`config.mk`:
```
export PLATFORM = asap7
export DESIGN_NAME = load_store_unit
export DESIGN_NICKNAME = d
export VERILOG_FILES = /design/src/rtl/lsu_pkg.sv /design/src/rtl/lsu_align.sv /design/src/rtl/load_store_unit.sv
export SDC_FILE = /design/constraint.sdc
export NUM_CORES = 1
export LEC_CHECK = 0
export BUFFER_PORTS_ARGS = -buffer_cell BUFx2_ASAP7_75t_R
export CORE_MARGIN = 1
export CORE_UTILIZATION = 55
export CORNER = TC
export DETAILED_ROUTE_END_ITERATION = 8
export PLACE_DENSITY = 0.92
export SYNTH_ARGS = -nofsm -noshare
export SYNTH_HDL_FRONTEND = slang
export SYNTH_SLANG_ARGS = --single-unit
```
`constraint.sdc`:
```
# times in ps, capacitances in fF
create_clock -name clk -period 550 [get_ports clk]
set_input_delay 55 -clock clk [delete_from_list [all_inputs] [get_ports clk]]
set_output_delay 55 -clock clk [all_outputs]
set_load 1 [all_outputs]
```
`src/rtl/lsu_pkg.sv`:
```
// Shared types and helpers for the load/store unit: access sizes, FSM states,
// and the byte count of an access.
package lsu_pkg;

  localparam int BYTE_SIZE = 8;

  typedef enum logic [1:0] {
    SZ_BYTE = 2'b00,
    SZ_HALF = 2'b01,
    SZ_WORD = 2'b10
  } size_e;

  typedef enum logic [2:0] {
    IDLE,
    LOAD,
    RMW_RD,
    WRITE,
    RESP
  } lsu_state_e;

  // Size code 2'b11 is illegal and is rejected separately; it maps to 4 here.
  function automatic logic [2:0] size_nbytes(logic [1:0] size);
    case (size)
      2'b00:   return 3'd1;
      2'b01:   return 3'd2;
      default: return 3'd4;
    endcase
  endfunction

endpackage

```
`src/rtl/lsu_align.sv`:
```
// Combinational data alignment: sign/zero extension of loaded data and
// merging of sub-word store data into the old memory word.
module lsu_align
  import lsu_pkg::*;
(
  input  size_e       i_size,
  input  logic        i_unsigned,
  input  logic [31:0] i_raw,
  input  logic [31:0] i_wdata,
  output logic [31:0] o_rdata,
  output logic [31:0] o_merged
);

  localparam int HALF = 2 * BYTE_SIZE;

  logic w_sext;
  assign w_sext = !i_unsigned;

  always_comb begin
    o_rdata  = i_raw;
    o_merged = i_wdata;
    case (i_size)
      SZ_BYTE: begin
        o_rdata  = {{(32-BYTE_SIZE){w_sext & i_raw[BYTE_SIZE-1]}}, i_raw[BYTE_SIZE-1:0]};
        o_merged = {i_raw[31:BYTE_SIZE], i_wdata[BYTE_SIZE-1:0]};
      end
      SZ_HALF: begin
        o_rdata  = {{(32-HALF){w_sext & i_raw[HALF-1]}}, i_raw[HALF-1:0]};
        o_merged = {i_raw[31:HALF], i_wdata[HALF-1:0]};
      end
      default: ;
    endcase
  end

endmodule

```
`src/rtl/load_store_unit.sv`:
```
// Single-outstanding load/store initiator for the byte-addressable memory:
// range checks at accept, read-modify-write for sub-word stores, one-cycle response.
module load_store_unit
  import lsu_pkg::*;
#(
  parameter int unsigned       AWIDTH    = 32,
  parameter int unsigned       DWIDTH    = 32,
  parameter logic [AWIDTH-1:0] BASE_ADDR = 32'h0100_0000,
  parameter int unsigned       MEM_DEPTH = 1048576
) (
  input  logic              clk,
  input  logic              rst,
  input  logic              req_valid_i,
  output logic              req_ready_o,
  input  logic              req_we_i,
  input  logic [1:0]        req_size_i,
  input  logic              req_unsigned_i,
  input  logic [AWIDTH-1:0] req_addr_i,
  input  logic [DWIDTH-1:0] req_wdata_i,
  output logic              rsp_valid_o,
  output logic [DWIDTH-1:0] rsp_rdata_o,
  output logic              rsp_err_o,
  output logic [AWIDTH-1:0] mem_addr_o,
  output logic [DWIDTH-1:0] mem_wdata_o,
  output logic              mem_read_en_o,
  output logic              mem_write_en_o,
  input  logic [DWIDTH-1:0] mem_rdata_i
);

  localparam logic [AWIDTH:0]   LP_DEPTH     = {1'b0, AWIDTH'(MEM_DEPTH)};
  localparam logic [AWIDTH-1:0] LP_STORE_MAX = AWIDTH'(MEM_DEPTH - 4);

  lsu_state_e        r_state;
  logic [AWIDTH-1:0] r_addr;
  size_e             r_size;
  logic              r_unsigned;
  logic [DWIDTH-1:0] r_wdata;
  logic [DWIDTH-1:0] r_rdata;
  logic              r_err;

  logic [AWIDTH-1:0] w_off;
  logic [AWIDTH:0]   w_end;
  logic              w_err;
  logic              w_rd;
  logic              w_wr;
  logic              w_rsp;
  logic [DWIDTH-1:0] w_load_data;
  logic [DWIDTH-1:0] w_merged;

  // Offset wraps modulo 2^AWIDTH, so addresses below the base look huge and fail.
  assign w_off = req_addr_i - BASE_ADDR;
  assign w_end = {1'b0, w_off} + {{(AWIDTH-2){1'b0}}, size_nbytes(req_size_i)};
  assign w_err = (req_size_i == 2'b11) ||
                 (req_we_i ? (w_off > LP_STORE_MAX) : (w_end > LP_DEPTH));

  lsu_align u_align (
    .i_size     (r_size),
    .i_unsigned (r_unsigned),
    .i_raw      (mem_rdata_i),
    .i_wdata    (r_wdata),
    .o_rdata    (w_load_data),
    .o_merged   (w_merged)
  );

  always_ff @(posedge clk) begin
    if (rst) begin
      r_state    <= IDLE;
      r_addr     <= '0;
      r_size     <= SZ_WORD;
      r_unsigned <= 1'b0;
      r_wdata    <= '0;
      r_rdata    <= '0;
      r_err      <= 1'b0;
    end else begin
      case (r_state)
        IDLE: begin
          if (req_valid_i) begin
            r_addr     <= req_addr_i;
            r_size     <= (req_size_i == 2'b11) ? SZ_WORD : size_e'(req_size_i);
            r_unsigned <= req_unsigned_i;
            r_wdata    <= req_wdata_i;
            r_rdata    <= '0;
            r_err      <= w_err;
            if (w_err)                     r_state <= RESP;
            else if (!req_we_i)            r_state <= LOAD;
            else if (req_size_i == SZ_WORD) r_state <= WRITE;
            else                           r_state <= RMW_RD;
          end
        end
        LOAD: begin
          r_rdata <= w_load_data;
          r_state <= RESP;
        end
        RMW_RD: begin
          // The merged word replaces the store data so WRITE drives one register.
          r_wdata <= w_merged;
          r_state <= WRITE;
        end
        WRITE:   r_state <= RESP;
        RESP:    r_state <= IDLE;
        default: r_state <= IDLE;
      endcase
    end
  end

  // Every output is gated by rst so an in-flight write can never reach memory.
  assign w_rd  = ((r_state == LOAD) || (r_state == RMW_RD)) && !rst;
  assign w_wr  = (r_state == WRITE) && !rst;
  assign w_rsp = (r_state == RESP) && !rst;

  assign req_ready_o    = (r_state == IDLE) && !rst;
  assign rsp_valid_o    = w_rsp;
  assign rsp_err_o      = w_rsp && r_err;
  assign rsp_rdata_o    = w_rsp ? r_rdata : '0;
  assign mem_read_en_o  = w_rd;
  assign mem_write_en_o = w_wr;
  assign mem_addr_o     = (w_rd || w_wr) ? r_addr : '0;
  assign mem_wdata_o    = w_wr ? r_wdata : '0;

endmodule

```
`asap7_excerpts/config.mk`:
```
# Excerpt of asap7/config.mk
# The design's config.mk overrides what is set with ?=.
export DONT_USE_CELLS          = *x1p*_ASAP7* *xp*_ASAP7*
export DONT_USE_CELLS          += SDF* ICG*
export IO_PLACER_H             ?= M4
export IO_PLACER_V             ?= M5
export PLACE_DENSITY ?= 0.60
export MIN_ROUTING_LAYER       ?= M2
export MIN_CLK_ROUTING_LAYER   ?= M4
export MAX_ROUTING_LAYER       ?= M7
```
`asap7_excerpts/tech.lef`:
```
# Excerpt of asap7/lef/asap7_tech_1x_201209.lef
LAYER M1
  TYPE ROUTING ;
  DIRECTION VERTICAL ;
  PITCH 0.036 ;
  WIDTH 0.018 ;
END M1
LAYER M2
  TYPE ROUTING ;
  DIRECTION HORIZONTAL ;
  WIDTH 0.018 ;
  PITCH 0.045 0.036 ;
END M2
LAYER M3
  TYPE ROUTING ;
  DIRECTION VERTICAL ;
  PITCH 0.036 ;
  WIDTH 0.018 ;
END M3
LAYER M4
  TYPE ROUTING ;
  DIRECTION HORIZONTAL ;
  PITCH 0.048 ;
  WIDTH 0.024 ;
END M4
LAYER M5
  TYPE ROUTING ;
  DIRECTION VERTICAL ;
  PITCH 0.048 ;
  WIDTH 0.024 ;
END M5
LAYER M6
  TYPE ROUTING ;
  DIRECTION HORIZONTAL ;
  PITCH 0.064 ;
  WIDTH 0.032 ;
END M6
LAYER M7
  TYPE ROUTING ;
  DIRECTION VERTICAL ;
  PITCH 0.064 ;
  WIDTH 0.032 ;
  TYPE ROUTING ;
  DIRECTION VERTICAL ;
END M7
# Excerpt of asap7/lef/asap7sc7p5t_28_R_1x_220121a.lef
SITE asap7sc7p5t
  CLASS CORE ;
  SIZE 0.054 BY 0.270 ;
END asap7sc7p5t
```
`asap7_excerpts/setRC.tcl`:
```
# Excerpt of asap7/setRC.tcl
# kohm/um and fF/um, for estimates until the routed wires are extracted.
set_layer_rc -layer M2 -resistance 4.62311E-02 -capacitance 1.84542E-01
set_layer_rc -layer M3 -resistance 3.63251E-02 -capacitance 1.53955E-01
set_layer_rc -layer M4 -resistance 2.03083E-02 -capacitance 1.89434E-01
set_layer_rc -layer M5 -resistance 1.93005E-02 -capacitance 1.71593E-01
set_layer_rc -layer M6 -resistance 1.18619E-02 -capacitance 1.76146E-01
set_layer_rc -layer M7 -resistance 1.25311E-02 -capacitance 1.47030E-01
set_wire_rc -signal -resistance 3.23151E-02 -capacitance 1.73323E-01
set_wire_rc -clock -resistance 5.13971E-02 -capacitance 1.44549E-01
```
`asap7_excerpts/cells.lib`:
```
/* Parts of the Liberty data used for synthesis and timing (excerpt, values as in the source). It
   holds, for a selection of cell families, the type with the most instances after synthesis (run
   1). Some cells of the worst setup path after layout (run 1) are included. Some of that path's
   arcs have their delay table, in full. Further tables are examples, with their first few index
   points only. All files have the units and conditions of the first. Other cells, attributes and
   tables are omitted. */
/* asap7/lib/NLDM/asap7sc7p5t_INVBUF_RVT_TT_nldm_220122.lib.gz */
library (asap7sc7p5t_INVBUF_RVT_TT_nldm_211120) {
  delay_model : table_lookup;
  capacitive_load_unit (1,ff);
  leakage_power_unit : "1pW";
  time_unit : "1ps";
  voltage_unit : "1V";
  input_threshold_pct_fall : 50;
  input_threshold_pct_rise : 50;
  nom_temperature : 25;
  nom_voltage : 0.7;
  output_threshold_pct_fall : 50;
  output_threshold_pct_rise : 50;
  slew_lower_threshold_pct_fall : 10;
  slew_lower_threshold_pct_rise : 10;
  slew_upper_threshold_pct_fall : 90;
  slew_upper_threshold_pct_rise : 90;
  operating_conditions (PVT_0P7V_25C) {
    process : 1;
    temperature : 25;
    voltage : 0.7;
  }
  lu_table_template (delay_template_7x7_x1) {
    variable_1 : input_net_transition;
    variable_2 : total_output_net_capacitance;
  }
  cell (BUFx3_ASAP7_75t_R) {
    area : 0.08748;
    pin (Y) {
      direction : output;
      function : "A";
      timing () {
        related_pin : "A";
        timing_sense : positive_unate;
        timing_type : combinational;
        cell_rise (delay_template_7x7_x1) {
          index_1 ("5, 10, 20, 40, 80, 160, 320");
          index_2 ("1.44, 2.88, 5.76, 11.52, 23.04, 46.08, 92.16");
          values ( \
            "15.3359, 17.743, 21.9643, 29.8402, 45.2127, 75.7325, 136.685", \
            "17.108, 19.5031, 23.7218, 31.6066, 46.9681, 77.5072, 138.462", \
            "20.3993, 22.7706, 26.961, 34.7612, 50.1283, 80.6707, 141.619", \
            "25.6271, 28.069, 32.3295, 40.228, 55.5787, 85.9752, 146.954", \
            "32.6833, 35.2581, 39.5581, 47.4627, 62.842, 93.3083, 154.336", \
            "41.9449, 44.8229, 49.3642, 57.2867, 72.6131, 103.187, 164.469", \
            "53.6869, 56.99, 62.0785, 70.2437, 85.4655, 115.86, 176.886" \
          );
        }
      }
    }
    pin (A) {
      direction : input;
      capacitance : 0.62959;
      rise_capacitance : 0.62959;
      fall_capacitance : 0.629566;
    }
  }
}
/* asap7/lib/NLDM/asap7sc7p5t_SEQ_RVT_TT_nldm_220123.lib */
library (asap7sc7p5t_SEQ_RVT_TT_nldm_220123) {
  power_lut_template (passive_power_template_7x1) {
    variable_1 : input_transition_time;
  }
  cell (DFFHQNx1_ASAP7_75t_R) {
    area : 0.2916;
    leakage_power () {
      value : 229.737;
    }
    pin (QN) {
      direction : output;
      function : "IQN";
    }
    pin (CLK) {
      direction : input;
      capacitance : 0.474736;
      rise_capacitance : 0.474467;
      fall_capacitance : 0.474736;
      internal_power () {
        when : "(!D * !QN)";
        fall_power (passive_power_template_7x1) {
          index_1 ("5, 10");
          values ( \
            "0.573837, 0.570405" \
          );
        }
      }
    }
    pin (D) {
      direction : input;
      capacitance : 0.558822;
      rise_capacitance : 0.558822;
      fall_capacitance : 0.555706;
    }
    ff (IQN,IQNN) {
      clocked_on : "CLK";
      next_state : "!D";
    }
  }
}
/* asap7/lib/NLDM/asap7sc7p5t_SIMPLE_RVT_TT_nldm_211120.lib.gz */
library (asap7sc7p5t_SIMPLE_RVT_TT_nldm_211120) {
  lu_table_template (delay_template_7x7_x1) {
    variable_1 : input_net_transition;
    variable_2 : total_output_net_capacitance;
  }
  power_lut_template (power_template_7x7_x1) {
    variable_1 : input_transition_time;
    variable_2 : total_output_net_capacitance;
  }
  cell (NAND2x1_ASAP7_75t_R) {
    area : 0.08748;
    leakage_power () {
      value : 91.2355;
    }
    pin (Y) {
      direction : output;
      function : "(!A) + (!B)";
    }
    pin (A) {
      direction : input;
      capacitance : 0.990183;
      rise_capacitance : 0.990183;
      fall_capacitance : 0.953971;
    }
    pin (B) {
      direction : input;
      capacitance : 0.990331;
      rise_capacitance : 0.988843;
      fall_capacitance : 0.990331;
    }
  }
  cell (NOR2x1_ASAP7_75t_R) {
    area : 0.08748;
    leakage_power () {
      value : 82.0628;
    }
    pin (Y) {
      direction : output;
      function : "(!A * !B)";
      internal_power () {
        related_pin : "B";
        rise_power (power_template_7x7_x1) {
          index_1 ("5, 10, 20");
          index_2 ("0.72, 1.44, 2.88");
          values ( \
            "0.228081, 0.232551, 0.235763", \
            "0.22085, 0.227728, 0.229636", \
            "0.215885, 0.21955, 0.223622" \
          );
        }
      }
    }
    pin (A) {
      direction : input;
      capacitance : 1.00136;
      rise_capacitance : 0.963743;
      fall_capacitance : 1.00136;
    }
    pin (B) {
      direction : input;
      capacitance : 1.01718;
      rise_capacitance : 1.01718;
      fall_capacitance : 1.01471;
    }
  }
  cell (OR2x2_ASAP7_75t_R) {
    area : 0.08748;
    pin (Y) {
      direction : output;
      function : "(A) + (B)";
      timing () {
        related_pin : "B";
        timing_sense : positive_unate;
        timing_type : combinational;
        cell_rise (delay_template_7x7_x1) {
          index_1 ("5, 10, 20, 40, 80, 160, 320");
          index_2 ("1.44, 2.88, 5.76, 11.52, 23.04, 46.08, 92.16");
          values ( \
            "17.883, 21.28, 27.3658, 38.9761, 61.8587, 107.498, 198.67", \
            "19.582, 23.0386, 29.118, 40.7352, 63.635, 109.222, 200.397", \
            "22.9323, 26.2979, 32.3602, 43.7692, 66.8108, 112.457, 203.633", \
            "28.5069, 31.9444, 38.0688, 49.646, 72.5021, 118.16, 209.345", \
            "36.1369, 39.7059, 45.89, 57.5065, 80.3852, 126.075, 217.271", \
            "46.4171, 50.254, 56.6471, 68.2843, 91.2092, 137.075, 228.201", \
            "60.1183, 64.5641, 71.2658, 83.1138, 105.81, 151.416, 242.608" \
          );
        }
      }
    }
    pin (A) {
      direction : input;
      capacitance : 0.506717;
      rise_capacitance : 0.495458;
      fall_capacitance : 0.506717;
    }
    pin (B) {
      direction : input;
      capacitance : 0.520764;
      rise_capacitance : 0.520764;
      fall_capacitance : 0.519559;
    }
  }
}
```
; Cells and area after synthesis (run 1), for the excerpt's cell types
[synth_cell_usage]
columns = cell, count, area_um2
row1 = NOR2x1, 121, 10.585
row2 = DFFHQNx1, 103, 30.035
row3 = NAND2x1, 92, 8.048
row4 = OR2x2, 5, 0.437
row5 = BUFx3, 1, 0.087
row6 = other types (34), 420, 40.401
row7 = total, 742, 89.594

; Slew, load and delay along the final worst setup path (run 1)
; Extracted parasitics: loads include the wires, and delays are computed at the effective capacitance, not at the whole load.
[layout_launch]
path_type = register -> output
launch_clock_arrival_ps = 65.9
[layout_path_arcs]
columns = cell, arc, edges, input_wire_delay_ps, input_transition_ps, fanout, load_cap_fF, cell_delay_ps, out_arrival_ps
row1 = DFFHQNx1, CLK -> QN, rise -> fall, 0.0, 29.5, 5, 4.02, 71.4, 137.4
row2 = NAND2x1, B -> Y, fall -> rise, 0.1, 43.8, 3, 2.71, 29.9, 167.4
row3 = OR2x2, B -> Y, rise -> rise, 0.2, 34.8, 26, 17.87, 56.6, 224.2
row4 = AO21x1, A2 -> Y, rise -> rise, 1.0, 90.2, 1, 0.67, 31.5, 256.7
row5 = BUFx3, A -> Y, rise -> rise, 0.0, 12.3, 32, 36.94, 53.1, 309.9
row6 = NOR2x1, B -> Y, rise -> fall, 23.2, 142.7, 1, 0.86, 26.9, 360.0
row7 = BUFx2, A -> Y, fall -> fall, 0.1, 30.1, 1, 1.55, 27.2, 387.3
[layout_capture]
t_arrival_ps = 387.7
t_required_ps = 495.0
path_slack_ps = 107.3

==> summary.md, run 1 <==
| Metric | Value |
|---|---|
| Worst reg-to-reg setup slack | ~190 ps |
| Clock slew at reported path FFs | between 30 and 40 ps |
| Synth Cell Area | between 80 and 90 um2 |
| Crit. End Element | output port |
| Synth warn | 1 |
| Post-DR wirelength/cell | slightly above 2 um |
| Drt first pass iters | 4 |
| Fmax | about 2300 MHz |
| Simple-gate portion of the synthesized area | 0.3582 |
| Worst-margin pin slew | about 210 ps |
| Post-synthesis xor/xnor area fraction | 0.01090 |
| Post-route ant nets | 0 |
| Cells after DPL | just under 1000 |
| Drt total wl | ~2000 um |
| Worst r2r dst | r_wdata[29]$_SDFFE_PP0P_ |
| # hold bufs at CTS | 0 |
| TritonCTS clock tree | built |
| Vias per cell | between 7 and 8 |
| Die Height | approximately 15 um |
| Crit path kind | reg2out |
| Vias in the first global route | 6628 |
| Fin crit period | roughly 440 ps |
| Gr usage total | 0.1120 |
| Global-route wire length before repair | around 3100 um |
| Post-route clock skew | slightly above 4 ps |
| DRC violations left | 0 |
| Clock latency on the worst-skew pair | between 60 and 70 ps |
| Postcts setup bufs | 0 |
| Largest net degree at the start of global routing | 85 |
| Top-area cell type share of the netlist area | 0.3352 |
| RSZ-0062 raised after global routing | false |
| Port Buf Inserts | 203 |
| Critical path startpoint category | flop |
| Non-Filler Instances | roughly 1000 |
| Root Buffer | BUFx4 |
| Top_reg_cell synth | DFFHQNx1 |
| Hold Crit Depth | 3 |
| Hold Path Class | in2reg |
| Max-cap violation count | 0 |
| Register bit total from synthesis | approximately 100 |
| Outcome | finished, final reports clean |
| GPL Wtd Cong | 0.6094 |
| Final setup violation count | 0 |
| Post_cts resized | 0 |
| Adder-cell area share of the yosys netlist | 0 |
| Cell taking the most area after synthesis | DFFHQNx1 |
| Worst EP required | between 400 and 500 ps |
| Clk sinks | between 100 and 150 |
| IO Pins | 204 |
| Worst path arrival time | 388 ps |
| Gr ovfl total | 0 |
| Seq/Total Area, Yosys | 0.3352 |
| Relative slew slack | 0.3300 |
| Share of post-route cells with drive strength above 1 | 0.4377 |
| FF-to-FF Start | r_state[2]$_SDFFE_PP0P_ |
| Cells after synthesis | between 700 and 800 |
| Row cnt | 46 |
| Top cells by area, synth | DFFHQNx1 34%, NOR2x1 12%, OA211x2 9.2%, NAND2x1 9.0%, BUFx2 4.5% |
| DP HPWL | 1549 um |
| Post-synth top cells | 121 x NOR2x1, 103 x DFFHQNx1, 92 x NAND2x1 |
| Unique masters post-synth | 39 |
| Layout net count | between 1000 and 1500 |
| Clock Tree Buf Depth | 2 |
| CORE AREA | 157.6 um2 |
| DIE WIDTH | approximately 15 um |
| H-tree levels | 3 |
| Compound-Gate Fraction of Synth Area | 0.2241 |
| Leak | ~93 nW |
| Hold worst-path end | r_rdata[1]$_SDFFE_PP0P_ |
| Final Cycle Share | 0.8048 |
| Initial Utilization | 0.5685 |
| Syn nets | ~850 |
| Hold Fails Final Rpt | 0 |
| PD cells | around 5000 nW/um2 |
| Avg Inst Size Synth | 0.1207 um2 |
| Area Overhead vs Synth | 17.41% |
| Async set or reset register ratio after synthesis | 0 |
| Hold Crit Start | mem_rdata_i[1] |
| Die Area | 217.9 um2 |
| Crit-path max FO | 32 |
| Largest family of logic cells by synthesized area | simple AND/OR/NAND/NOR gates |
| Reg2reg path depth | 6 |
| Starting DRT DRC Count | between 200 and 250 |
| VDD IR max | 0.001717 V |
| Final slew viol count | 0 |
| CTS Buf Count | 9 |
| TNS Setup | 0 ps |
| Most frequent cell after synthesis | NOR2x1 |
| Via count | roughly 7300 |
| Antenna cell count | 0 |
worst max-delay path: stages (launching register included):
cell and delay (ps):
DFFHQNx1 71, NAND2x1 30, OR2x2 57, AO21x1 31
BUFx3 53, NOR2x1 27, BUFx2 27
worst max-delay path by stage:
stage	startpoint	endpoint	slack (ps)	cells after the start
6_report	r_state[2]$_SDFFE_PP0P_	mem_addr_o[3]	107	6
5_1_grt	r_state[2]$_SDFFE_PP0P_	mem_addr_o[27]	92	6
4_1_cts	r_state[2]$_SDFFE_PP0P_	mem_addr_o[3]	109	6
3_5_place_dp	r_state[2]$_SDFFE_PP0P_	mem_addr_o[3]	187	6
3_3_place_gp	r_state[2]$_SDFFE_PP0P_	mem_addr_o[23]	195	6
2_1_floorplan	req_addr_i[13]	r_state[0]$_SDFFE_PP0P_	233	8
routing by layer:
metal | vias up | wire length (um) | GRT usage
M1 | 2852 | - | -
M2 | 3773 | 656 | 0.2327
M3 | 516 | 970 | 0.2226
M4 | 128 | 270 | 0.04040
M5 | 2 | 146 | 0.05284
M6 | 0 | 0 | 0
M7 | - | 0 | 0
report_power, final:
group	switching, mW	internal [mW]	total, mW
combinational	0.0592	0.0557	0.115
clock	0.0754	0.0714	0.147
sequential	0.0166	0.246	0.262
total	0.151	0.373	0.524
state kept, by name, summed over array words and instances, names as in the netlist:
signal and flops:
r_wdata 32, r_err 1, r_addr 32, r_size 2
r_rdata 32, r_state 3, r_unsigned 1
cells by family (layout without fill, tap and decap cells):
| kind of cell | after synthesis | in the layout |
|---|---|---|
| AOI/OAI and AO/OA | 183 | 183 |
| xor gates and xnor gates | 6 | 6 |
| buffers and inverters | 99 | 264 |
| DFF | 103 | 103 |
| and+or+nand+nor | 351 | 351 |
layout make-up:
type | count | area, um2
clock inverter | 2 | 0.1750
multi-input combinational | 540 | 53.14
inverter | 38 | 1.691
fill | 826 | 52.42
clock buffer | 14 | 1.997
timing repair buffer | 210 | 15.47
tap | 92 | 2.683
sequential | 103 | 30.03
placed cells by master (no fill, tap or decap), types with 3 or more instances in the layout:
cell type	instances
BUFx2	203
AND4x2	5
BUFx4	9
AND4x1	11
AND3x1	19
BUFx3	6
INVx1	36
OA211x2	71
NOR2x1	121
OR2x2	5
XNOR2x2	5
AO21x1	41
AND2x2	33
AOI21x1	18
OA21x2	39
NAND3x1	4
AND5x1	6
OR3x1	43
DFFHQNx1	103
NAND2x1	92
OR4x1	3
OAI21x1	5
per-stage QoR:
stage	worst slack (ps)	utilization	hold slack (ps)	power [mW]	area (um2)
floorplan	232.9	-	65.00	0.3621	89.59
global placement	194.6	0.6537	67.20	0.3842	103.0
detailed placement	186.7	0.6537	67.69	0.3853	103.0
CTS	109.0	0.6674	6.094	0.5240	105.2
global route	91.78	0.6674	4.360	0.5373	105.2
finish	107.3	0.6674	8.387	0.5241	105.2
Note: power is estimated with default switching activity, not from simulation.
==> run 2, diff against run 1 <==
--- a/config.mk
+++ b/config.mk
@@ -7,10 +7,10 @@
 export LEC_CHECK = 0
 export BUFFER_PORTS_ARGS = -buffer_cell BUFx2_ASAP7_75t_R
 export CORE_MARGIN = 1
-export CORE_UTILIZATION = 55
+export CORE_UTILIZATION = 54
 export CORNER = TC
 export DETAILED_ROUTE_END_ITERATION = 8
-export PLACE_DENSITY = 0.92
+export PLACE_DENSITY = 0.91
 export SYNTH_ARGS = -nofsm -noshare
 export SYNTH_HDL_FRONTEND = slang
 export SYNTH_SLANG_ARGS = --single-unit
==> constraint.sdc (replaced) <==
# times in ps, capacitances in fF
create_clock -name clk -period 420 [get_ports clk]
set_input_delay 42 -clock clk [delete_from_list [all_inputs] [get_ports clk]]
set_output_delay 42 -clock clk [all_outputs]
set_load 1 [all_outputs]
==> run 2 against run 1 <==
Clock-buffer cell count is 2 lower. Core utilization is 0.30 points lower. Critical path depth stayed put. First-iteration DRC count is 27% higher. Clock skew is 1.9 ps higher. Die area is 1.6% higher. Clock power is 46% higher. Flip-flop and latch count stayed put. Via count is 3.0% higher. Wire length is 4.4% higher. Critical endpoint is now mem_addr_o[28]. Largest power group unchanged.
==> summary.md, run 2 (same netlist as run 1, synthesis figures left out) <==
| Metric | Value |
|---|---|
| Post-DR wirelength/cell | around 2.1 um |
| Final slew viol count | 0 |
| CTS Buf Count | 9 |
| Clock Tree Buf Depth | 2 |
| Fmax | around 2500 MHz |
| Post-route ant nets | 0 |
| Crit path kind | reg2out |
| Via count | about 7500 |
| Die Height | 14.88 um |
| CORE AREA | 163.1 um2 |
| Share of post-route cells with drive strength above 1 | 0.4574 |
| Reg2reg path depth | 5 |
| GPL Wtd Cong | 0.5920 |
| Row cnt | 47 |
| Relative slew slack | 0.5444 |
| Crit-path max FO | 32 |
| Largest regs | r_addr x32, r_rdata x32, r_wdata x32 |
| Hold Fails Final Rpt | 0 |
| Final setup violation count | 0 |
| Filler cell count | ~800 |
| Post_cts resized | 0 |
| Vias per cell | approximately 7.2 |
| Commonest non-fill, non-tap cell in the layout | BUFx2 |
| Clk sinks | roughly 100 |
| Flip-flop and latch area | ~30 um2 |
| PD cells | around 6600 nW/um2 |
| Worst-margin pin slew | about 150 ps |
| Die Area | about 220 um2 |
| Clock latency on the worst-skew pair | 69 ps |
| Setup WS pre-CTS | a little under 90 ps |
| Worst Path Buf+Inv | 2 |
| Worst path arrival time | around 350 ps |
| Worst EP required | 378 ps |
| FF-to-FF Start | r_state[2]$_SDFFE_PP0P_ |
| Slowest stage delay, CP | between 70 and 80 ps |
| Max-cap violation count | 0 |
| Cell Chain, Critical Path | NAND2x1 -> OR2x2 -> AO21x1 -> BUFx3 -> NOR2x1 -> BUFx2 |
| Clock slew at reported path FFs | 34 ps |
| Fin crit period | between 300 and 400 ps |
| Critical path depth | 6 |
| CP max stage cell | DFFHQNx1 |
| Crit. End Element | output port |
| Gr ovfl total | 0 |
| IO Pins | approximately 200 |
| Final Cycle Share | 0.9399 |
| Antenna cell count | 0 |
| Setup ws final | about 25 ps |
| Drt first pass iters | 3 |
| Critical path's top delay family | simple AND/OR/NAND/NOR gates |
| Leak | about 96 nW |
| Drt total wl | 2134 um |
| WL M4 | between 200 and 300 um |
| Global-route wire length before repair | 3291 um |
| Hold Path Class | in2reg |
| Layout net count | around 1000 |
| Post-route clock skew | approximately 6 ps |
| Starting DRT DRC Count | 266 |
| Hold Crit Depth | 2 |
| Area of the multi-input gates | ~53 um2 |
| Outcome | finished, final reports clean |
| RSZ-0062 raised after global routing | false |
| M3 wire length | ~1000 um |
| Largest net degree at the start of global routing | 52 |
| M2 wire length | ~730 um |
| Critical path startpoint category | flop |
| Vias in the first global route | about 6800 |
| H-tree levels | 3 |
| DIE WIDTH | about 15 um |
| DRC violations left | 0 |
| Leading cell types in the layout, fill and taps excluded | 230 x BUFx2, 121 x NOR2x1, 103 x DFFHQNx1 |
| VDD IR max | about 0.0023 V |
| Root Buffer | BUFx4 |
| Area Overhead vs Synth | 20.94% |
| Port Buf Inserts | 203 |
| TNS Setup | 0 ps |
| Gr usage total | 0.1135 |
| Hold Crit Start | req_addr_i[8] |
| DP HPWL | 1560 um |
| Initial Utilization | 0.5493 |
| Crit path from | r_state[2]$_SDFFE_PP0P_ |
| TritonCTS clock tree | built |
run 2: routing by layer:
metal	track usage	share of wire
M7	0	0
M5	0.04843	0.063
M3	0.2164	0.47
M4	0.04354	0.13
M2	0.2487	0.34
M6	0	0
run 2: cell type report:
cell class,count,share of cell area
clock inverter,4,0.006189
tap,94,0.02530
multi-input combinational,540,0.4904
inverter,38,0.01561
clock buffer,12,0.01843
sequential,103,0.2772
timing repair buffer,243,0.1668
run 2: path summary, 6_finish.rpt:
| path | to | slack (ps) |
|---|---|---|
| worst max register to register | r_addr[7]$_SDFFE_PP0P_ | 105 |
| worst min-delay path | r_addr[8]$_SDFFE_PP0P_ | 5 |
| worst min register to register | r_rdata[3]$_SDFFE_PP0P_ | 67 |
| worst max-delay path | mem_addr_o[28] | 25 |
run 2: timing repair:
item / in CTS / in global routing
hold buffers: 21 / 6
setup buffers: 0 / 0
endpoints found under the hold margin: 21 / 6
run 2: power breakdown:
part	internal (mW)	total, mW	switching, mW
Sequential	0.322	0.342	0.0199
Combinational	0.0759	0.158	0.0816
Clock	0.103	0.215	0.111
run 2: metrics by stage:
step	area (um2)	cells	util	hold slack [ps]	power, mW
floorplan	89.59	742	-	52.00	0.4741
global placement	103.7	991	0.6360	67.14	0.5042
detailed placement	103.7	991	0.6360	67.17	0.5057
CTS	107.9	1028	0.6617	0.1422	0.7126
global route	108.4	1034	0.6644	1.203	0.7305
finish	108.4	1034	0.6644	5.177	0.7138
==> run 3, diff against run 2 <==
--- a/config.mk
+++ b/config.mk
@@ -6,7 +6,7 @@
 export NUM_CORES = 1
 export LEC_CHECK = 0
 export BUFFER_PORTS_ARGS = -buffer_cell BUFx2_ASAP7_75t_R
-export CORE_MARGIN = 1
+export CORE_MARGIN = 0.5
 export CORE_UTILIZATION = 54
 export CORNER = TC
 export DETAILED_ROUTE_END_ITERATION = 8
==> run 3 against run 2 <==
Clock power down 9.8%. Cell area down 0.86%. Non-clock buffer count down 5. Critical endpoint is now mem_addr_o[1]. Largest power group unchanged.
==> summary.md, run 3 (same netlist as run 1, synthesis figures left out) <==
| Metric | Value |
|---|---|
| Postcts setup bufs | 0 |
| DRC violations left | 0 |
| Vias per cell | 7.265 |
| IO Pins | about 200 |
| DIE WIDTH | 13.88 um |
| Hold worst-path end | r_rdata[7]$_SDFFE_PP0P_ |
| Post-route ant nets | 0 |
| Worst path arrival time | 356 ps |
| PD cells | between 6000 and 7000 nW/um2 |
| Area Overhead vs Synth | 19.90% |
| Cell Chain, Critical Path | NAND2x1 -> OR2x2 -> AO21x1 -> BUFx3 -> NOR2x1 -> BUFx2 |
| Share of post-route cells with drive strength above 1 | 0.4545 |
| Post_cts resized | 0 |
| TNS Setup | 0 ps |
| Post-route clock skew | approximately 5.6 ps |
| Crit path kind | reg2out |
| Initial Utilization | 0.5517 |
| Leak | about 95 nW |
| Final Cycle Share | 0.9477 |
| Final setup violation count | 0 |
| CTS Buf Count | 9 |
| Die Height | between 10 and 15 um |
| Commonest non-fill, non-tap cell in the layout | BUFx2 |
| Slowest stage delay, CP | ~70 ps |
| FF-to-FF Start | r_state[2]$_SDFFE_PP0P_ |
| Setup WS pre-CTS | about 92 ps |
| Worst EP required | about 380 ps |
| Gr usage total | 0.1237 |
| Global-route wire length before repair | between 3000 and 4000 um |
| Row cnt | between 40 and 50 |
| Fmax | between 2000 and 3000 MHz |
| Hold Crit Start | mem_rdata_i[7] |
| Largest regs | r_addr x32, r_rdata x32, r_wdata x32 |
| Drt total wl | about 2000 um |
| Post-DR wirelength/cell | between 1.5 and 2 um |
| Final slew viol count | 0 |
| H-tree levels | 3 |
| Max-cap violation count | 0 |
| Hold Fails Final Rpt | 0 |
| Clk sinks | between 100 and 150 |
| TritonCTS clock tree | built |
| Hold Crit Depth | 3 |
| Via count | around 7500 |
| Crit. End Element | output port |
| Antenna cell count | 0 |
| RSZ-0062 raised after global routing | false |
| Clock Tree Buf Depth | 2 |
| GPL Wtd Cong | ~0.58 |
| Clock slew at reported path FFs | 31 ps |
| Relative slew slack | 0.2486 |
| Drt first pass iters | 4 |
| Largest net degree at the start of global routing | 84 |
| Hold Path Class | in2reg |
| Gr ovfl total | 0 |
| Layout net count | 1033 |
| Fin area | 107.4 um2 |
| Critical path startpoint category | flop |
| DP HPWL | roughly 1500 um |
| Die Area | approximately 190 um2 |
| Starting DRT DRC Count | roughly 160 |
| Outcome | finished, final reports clean |
| Fin crit period | between 300 and 400 ps |
| Crit-path max FO | 32 |
| Reg2reg path depth | 5 |
| # hold bufs at CTS | 7 |
| Setup ws final | between 20 and 25 ps |
| Vias in the first global route | between 6000 and 7000 |
| CP max stage cell | DFFHQNx1 |
| CORE AREA | between 150 and 200 um2 |
| Placed cell areas | a little over 100 um2 |
| Port Buf Inserts | just over 200 |
| VDD IR max | approximately 0.0021 V |
| Worst r2r dst | r_wdata[5]$_SDFFE_PP0P_ |
| Worst-margin pin slew | roughly 240 ps |
| Clock latency on the worst-skew pair | between 60 and 70 ps |
| Root Buffer | BUFx4 |
| Worst reg-to-reg setup slack | ~66 ps |
| Leading cell types in the layout, fill and taps excluded | 226 x BUFx2, 121 x NOR2x1, 103 x DFFHQNx1 |
-- run 3: cell types whose count changed in the layout (fill, tap and decap cells not counted) --
| cell | previous run | this run |
|---|---|---|
| BUFx2 | 230 | 226 |
| INVx5 | 2 | 1 |
| BUFx4f | 0 | 2 |
| BUFx10 | 1 | 2 |
| INVx6 | 1 | 0 |
| BUFx24 | 2 | 1 |
| BUFx6f | 3 | 2 |
| CKINVDCx6p67 | 1 | 0 |
| INVx3 | 0 | 1 |
-- run 3: how the worst max path moves through the flow --
stage / from / end
2_1_floorplan: req_addr_i[13] / r_state[0]$_SDFFE_PP0P_
3_3_place_gp: req_addr_i[11] / r_state[0]$_SDFFE_PP0P_
3_5_place_dp: req_addr_i[13] / r_state[0]$_SDFFE_PP0P_
4_1_cts: r_state[2]$_SDFFE_PP0P_ / mem_addr_o[1]
5_1_grt: r_state[2]$_SDFFE_PP0P_ / mem_addr_o[22]
6_report: r_state[2]$_SDFFE_PP0P_ / mem_addr_o[1]
-- run 3: worst max-delay path, delay by kind of cell, from the launching register on --
kind | cells | cell delay [ps]
AND/OR/NAND/NOR | 3 | 89
buffers and inverters | 2 | 76
flip-flops | 1 | 72
AO/OA/AOI/OAI | 1 | 19
-- run 3: final cells by class --
class / instances / area [um2]
fillers: 863 / 54.98
multi-input cells: 540 / 53.14
flip-flops and latches: 103 / 30.03
repair buffers: 238 / 17.64
well taps: 94 / 2.741
clock buffers: 14 / 1.997
inverters: 38 / 1.691
clock inverters: 2 / 0.1750
-- run 3: power by group --
part	switching, mW	internal, mW
combinational	0.0810	0.0765
clock	0.101	0.0934
sequential	0.0202	0.322
total	0.202	0.492
-- run 3: metrics by stage --
step / instances / util / power [mW] / hold WS (ps)
after global placement: 990 / 0.6378 / 0.5041 / 67.23
after global routing: 1029 / 0.6615 / 0.7103 / 0.1641
final: 1029 / 0.6615 / 0.6937 / 3.347
after floorplan: 742 / - / 0.4741 / 52.00
after detailed placement: 990 / 0.6378 / 0.5053 / 67.44
after CTS: 1013 / 0.6543 / 0.6899 / 0.6001
-- run 3: per-layer routing --
metal	wire length, um	vias up	global-route usage	part of all wire
M2	701	3895	0.2761	0.35
M5	108	2	0.04772	0.053
M4	234	134	0.03411	0.12
M6	0	0	0	0
M1	-	2907	-	-
M3	983	538	0.2466	0.48
M7	0	-	0	0
